<file path="config.mk">
export PLATFORM = ihp-sg13g2
export DESIGN_NAME = boundary_scan_register
export DESIGN_NICKNAME = d
export VERILOG_FILES = /design/src/rtl/boundary_scan_register.sv
export SDC_FILE = /design/constraint.sdc
export NUM_CORES = 1
export LEC_CHECK = 0
export ABC_AREA = 1
export BUFFER_PORTS_ARGS = -buffer_cell sg13g2_buf_2
export CAP_MARGIN = 20
export CELL_PAD_IN_SITES_DETAIL_PLACEMENT = 1
export CELL_PAD_IN_SITES_GLOBAL_PLACEMENT = 1
export CORE_UTILIZATION = 40
export CTS_CLUSTER_DIAMETER = 150
export CTS_CLUSTER_SIZE = 6
export DETAILED_ROUTE_END_ITERATION = 12
export PLACE_DENSITY = 0.86
export SETUP_SLACK_MARGIN = 0.5
export SLEW_MARGIN = 0
export SYNTH_ARGS = -nofsm -noshare
export SYNTH_HDL_FRONTEND = slang
export SYNTH_SLANG_ARGS = --single-unit
</file>
<file path="constraint.sdc">
create_clock -name clk -period 0.8 [get_ports clk]
set_input_delay 0.04 -clock clk [delete_from_list [all_inputs] [get_ports clk]]
set_output_delay 0.04 -clock clk [all_outputs]
set_load 0.02 [all_outputs]
</file>
<file path="src/rtl/boundary_scan_register.sv">
// Boundary-scan data register chain: WIDTH capture/shift cells with update stage and test/normal pin mux.
// Latency: capture/shift/update take effect on the next clk edge; tdo and par_out are combinational from state.
// Backpressure: none; TAP commands are accepted every cycle, capture_dr wins over shift_dr.
module boundary_scan_register #(
    parameter int               WIDTH     = 8,
    parameter logic [WIDTH-1:0] UPD_RESET = {WIDTH{1'b0}},
    parameter int               CW        = $clog2(WIDTH)
) (
    input  logic             clk,
    input  logic             rst_n,
    input  logic [WIDTH-1:0] par_in,
    output logic [WIDTH-1:0] par_out,
    input  logic             tdi,
    output logic             tdo,
    input  logic             capture_dr,
    input  logic             shift_dr,
    input  logic             update_dr,
    input  logic             mode,
    output logic [CW-1:0]    shift_cnt,
    output logic             cnt_wrap
);

    localparam logic [CW-1:0] CNT_MAX = CW'(WIDTH - 1);

    logic [WIDTH-1:0] cap_q, cap_d;
    logic [WIDTH-1:0] upd_q, upd_d;
    logic [CW-1:0]    cnt_q, cnt_d;
    logic             wrap_q, wrap_d;

    always_comb begin
        cap_d  = cap_q;
        cnt_d  = cnt_q;
        wrap_d = 1'b0;
        // update samples the pre-edge capture word, regardless of capture/shift this cycle
        upd_d  = update_dr ? cap_q : upd_q;
        if (capture_dr) begin
            cap_d = par_in;
            cnt_d = '0;
        end else if (shift_dr) begin
            cap_d  = {tdi, cap_q[WIDTH-1:1]};
            wrap_d = (cnt_q == CNT_MAX);
            cnt_d  = (cnt_q == CNT_MAX) ? '0 : cnt_q + 1'b1;
        end
    end

    always_ff @(posedge clk or negedge rst_n) begin
        if (!rst_n) begin
            cap_q  <= '0;
            upd_q  <= UPD_RESET;
            cnt_q  <= '0;
            wrap_q <= 1'b0;
        end else begin
            cap_q  <= cap_d;
            upd_q  <= upd_d;
            cnt_q  <= cnt_d;
            wrap_q <= wrap_d;
        end
    end

    assign tdo       = cap_q[0];
    assign par_out   = mode ? upd_q : par_in;
    assign shift_cnt = cnt_q;
    assign cnt_wrap  = wrap_q;

endmodule
</file>
# Word-level counts from Yosys, hierarchy flattened
# Index checks and enable logic that the tools add are counted.
# Widths: inputs -> output; s select.
[classes] add_sub_neg=1 n_eq_ne=1 mux=8 n_reduce_logical=1
[op_table] operator="$mux 8" n=3
[op_table] operator="$mux 3" n=3
[op_table] operator="$add 3x1->3 const B" n=1
[op_table] operator="$eq 3x3->1 const B" n=1
[op_table] operator="$mux 1" n=2
[op_table] operator="$reduce_bool 2->1" n=1
[word_totals] regBits=20 out_inout_bits=13

# Longest topological paths before layout
[logic_depth] ltp_word=4 mapped_depth=5 depth_no_buf=4

# Worst setup path after synthesis
# No wires, ideal clock.
[synth_path] path_type="reg2reg" start="register cnt_q[0], in the netlist shift_cnt[0]" end="register cnt_q[2], in the netlist shift_cnt[2]" setup_time_ns=0.120 arrival_ns=0.483 required_ns=0.680 slack_ns=0.197 path_stages_with_launch=4 path_buffers=0 period_less_slack_ns=0.603 path_cell_list="dfrbpq_1 -> nand3_1 -> nand3_1 -> nand2_1"
[synth_via] elab_chain_len=4 word_cells_on_any_way=5 cone_classes="add/sub: 1; eq/ne: 1; mux: 3"
[synth_rtl] element="start, declared" line="27" rtl="logic [CW-1:0] cnt_q, cnt_d;"
[synth_rtl] element="start signal, assigned" line="55" rtl="cnt_q <= cnt_d;"
[synth_rtl] element="$add 3x1->3 or $eq 3x3->1 (tied branches)" line="42" rtl="cnt_d = (cnt_q == CNT_MAX) ? '0 : cnt_q + 1'b1;"
[synth_rtl] element="$mux 3 (*)" line="42"
[synth_rtl] element="$mux 3 (*)" line="39" rtl="end else if (shift_dr) begin"
[synth_rtl] element="$mux 3 (*)" line="36" rtl="if (capture_dr) begin"
# Mark *: on every way between the ends. The rest lies on a longest branch, timed or not. The select of a mux whose other input is x is not followed.
# A chain may end at the register's enable or synchronous reset.

# Final worst setup path
[layout_path] start="register upd_q[5]" end="output port par_out[5]"
[layout_via] elab_chain_len=1
[layout_rtl] element="start, declared" line="26" rtl="logic [WIDTH-1:0] upd_q, upd_d;"
[layout_rtl] element="start signal, assigned" line="54" rtl="upd_q <= upd_d;"
[layout_rtl] element="$mux 8" line="61" rtl="assign par_out = mode ? upd_q : par_in;"
[layout_rtl] element="end, declared" line="12" rtl="output logic [WIDTH-1:0] par_out,"
# No other way between the ends.

==> impl_results.md <==
- Full die area: 10300 sq um
- Origin of the worst min-delay path: tdi
- Worst-case clock skew: 0.0160 ns
- Type of element capturing the critical path: output port
- Result of the run: completed
- Critical path launch point: upd_q[5]$_DFFE_PN0P_
- Maximum buffer depth of the clock tree: 2
- Worst Max-Slew Pin Slew: 0.206 ns
- Count of state elements after synthesis: 20
- Portion of the clock cycle consumed by the worst path in the final layout: 81.1%
- Worst reg2reg path endpoint: shift_cnt[0]$_DFFE_PN0P_
- Via density: 5.25
- Areal power density over the cells: 918 nW/um^2
- WP data required: 0.76 ns
- Clock transition time at the flip-flop clock pins of the worst setup and hold paths: 0.07 ns
- Maximum vdd drop: 0.00665 V
- Crit path arrival time: 0.61 ns
- Share of the yosys chip area belonging to registers: 55.0%
- Count of buffers from port buffering: 27
- Post-Synthesis Net Count: 127
- Floorplan core area: 4260 sq um
- Die Wd: 102 microns
- Most common cell after layout, fill and taps aside: sg13g2_buf_2
- Wire length of the first global-routing pass: 6260 microns
- Type of the worst setup path: flop to output port
- H-tree depth: 2
- Destination of the worst hold path: cap_q[7]$_DFFE_PN0P_
- Critical R2R Launch: shift_cnt[0]$_DFFE_PN0P_
- Tapcells: 0
- Syn_area_per_cell: 15.9 sq um
- Top post-synthesis cells by area: sg13g2_dfrbpq_1, sg13g2_nand2_1, sg13g2_nand3_1
- Layout net count: 177
- Ports placed on the boundary: 28
- Crit start category: flop
- Clock tree from TritonCTS: built
- Root Driver: sg13g2_buf_2
- Detailed Place HPWL: 2770 microns
- Highest net fanout along the worst path: 2
- Register-to-Register Setup Slack: 0.17 ns
- Post-Syn Instances: 112
- Standard-cell rows: 17
- Setup Viol. Count Final: 0
- Non-filler instance count after layout: 163
- Vias in the first global route: 959
- Number of different library cells in the post-synthesis netlist: 15
- Number of nets still failing antenna checks after routing: 0
- CTS hold repair buffers: 0
- Highest Clock Rate: 1.54 GHz
- Effective utilization at floorplan: 41.8%
- Type of the most critical hold path: input port to flop
- Number of antenna violations at the first check in global routing: 0
- Fraction of layout instances using a drive strength above 1: 57.7%
- Synthesized area: 1780 sq um
- Number of warnings printed during yosys synthesis: 1
- Clock network latency to the later pin of the worst-skew pair: 0.21 ns
- Number of placed cells counting well taps: 143
- Die span in y: 102 microns
- Area delta synth->final: 39.9%
- Count of final hold-check violations: 0
- Average wire length per cell after detail routing: 23.3 microns
- Number of fill cells in the layout: 297
- WHS: 0.0179 ns
- Clock net sink count: 20
- Inserted Clock Buffers: 5
- Setup repair after global routing missed its margin: true
- Setup TNS after final layout: 0 ns
- Total power after layout: 2280 uW
- Post-synthesis cell type with the largest combined area: sg13g2_dfrbpq_1
- Total Routing Usage GR: 5.50%
- Proportion of netlist area held by the largest area contributor: 55.0%
- Detailed-route wire length: 3800 microns
- Most frequent cells in the layout: sg13g2_buf_2, sg13g2_nand2_2, sg13g2_buf_1, sg13g2_nand2_1, sg13g2_buf_8
- Max-fanout violation count: 0
- Sum of overflow across all layers after global routing: 0
- Length in cells of the worst reg-to-reg path: 4
- Max_slew headroom: 91.8%
- Post-route minimum period: 0.649 ns
- First-pass iteration count of the detailed router: 4
- Number of instances on the worst hold path: 3
- Starting DRC count in detailed routing: 28
- Pin count of the biggest net entering global routing: 9
- # diodes: 0
- Final number of max-transition violations: 0
- Drc violations: 0
- Post-route worst setup slack: 0.151 ns
- Via count: 856
- Final GP Congestion: 0.475
- Max-cap viol count: 0
- Worst-case setup slack after placement: 0.177 ns
- Static leakage: 0.109 uW
==> Yosys cell counts (all sizes together) <==
master,count
nand2,37
dfrbpq,20
nand3,10
nor2,10
o21ai,10
inv,9
a21oi,8
buf,5
nand2b,1
nor2b,1
xnor2,1
==> stage by stage <==
step	util, %	area [sq um]
3_3_place_gp	51.2	2180
5_1_grt	58.5	2490
4_1_cts	56.5	2400
2_1_floorplan	-	1950
6_report	58.5	2490
3_5_place_dp	51.2	2180
==> cells by family (layout without fill, tap and decap cells) <==
group | after synthesis | in the layout | share of synthesized area, %
simple gates | 59 | 59 | 25.7
buf+inv | 14 | 65 | 9.28
compound gates | 18 | 18 | 9.17
xor+xnor | 1 | 1 | 0.815
flops | 20 | 20 | 55.0
==> power by group <==
group / internal [uW] / switching (uW)
registers: 1460 / 53.0
clock network: 166 / 235
logic: 186 / 181
total: 1810 / 470
==> critical path, cell delays in order, from the launching register on <==
cell and delay, ns:
sg13g2_dfrbpq_1 0.19, sg13g2_inv_2 0.03, sg13g2_a21oi_2 0.08, sg13g2_buf_8 0.10
==> layer usage <==
layer / share of wire [%] / global-route usage (%) / up-vias / routed length (microns)
Metal4: 1.0 / 0 / 0 / 39
Metal1: - / - / 474 / -
Metal3: 36 / 7.09 / 4 / 1380
Metal2: 63 / 16.2 / 378 / 2390
Metal5: 0 / 0 / - / 0
==> registers in the layout, indices dropped and copies added (netlist names) <==
name / cells
cap_q: 8
upd_q: 8
shift_cnt: 3
cnt_wrap: 1
==> cell type report <==
cell class              instances  area (sq um)  share of cell area, %
repair buffers                 48           584                   23.5
clock buffers                   8          67.1                   2.70
flip-flops and latches         20          1000                   40.2
multi-input cells              78           769                   30.9
inverters                       9          68.9                   2.77
==> worst max path at each step <==
stage | to | slack, ns | cells after the start
2_1_floorplan | shift_cnt[2]$_DFFE_PN0P_ | 0.27 | 4
3_3_place_gp | cap_q[5]$_DFFE_PN0P_ | 0.19 | 5
3_5_place_dp | par_out[7] | 0.18 | 5
4_1_cts | par_out[7] | 0.14 | 3
5_1_grt | par_out[5] | 0.09 | 3
6_report | par_out[5] | 0.15 | 3
==> repair_timing <==
action / CTS / global route
gates resized for setup: 9 / 5
cloned: 0 / 0
endpoints found under the setup margin: 33 / 33
setup buffers: 7 / 5
pin swaps: 13 / 2
Note: power is estimated with default switching activity, not from simulation.
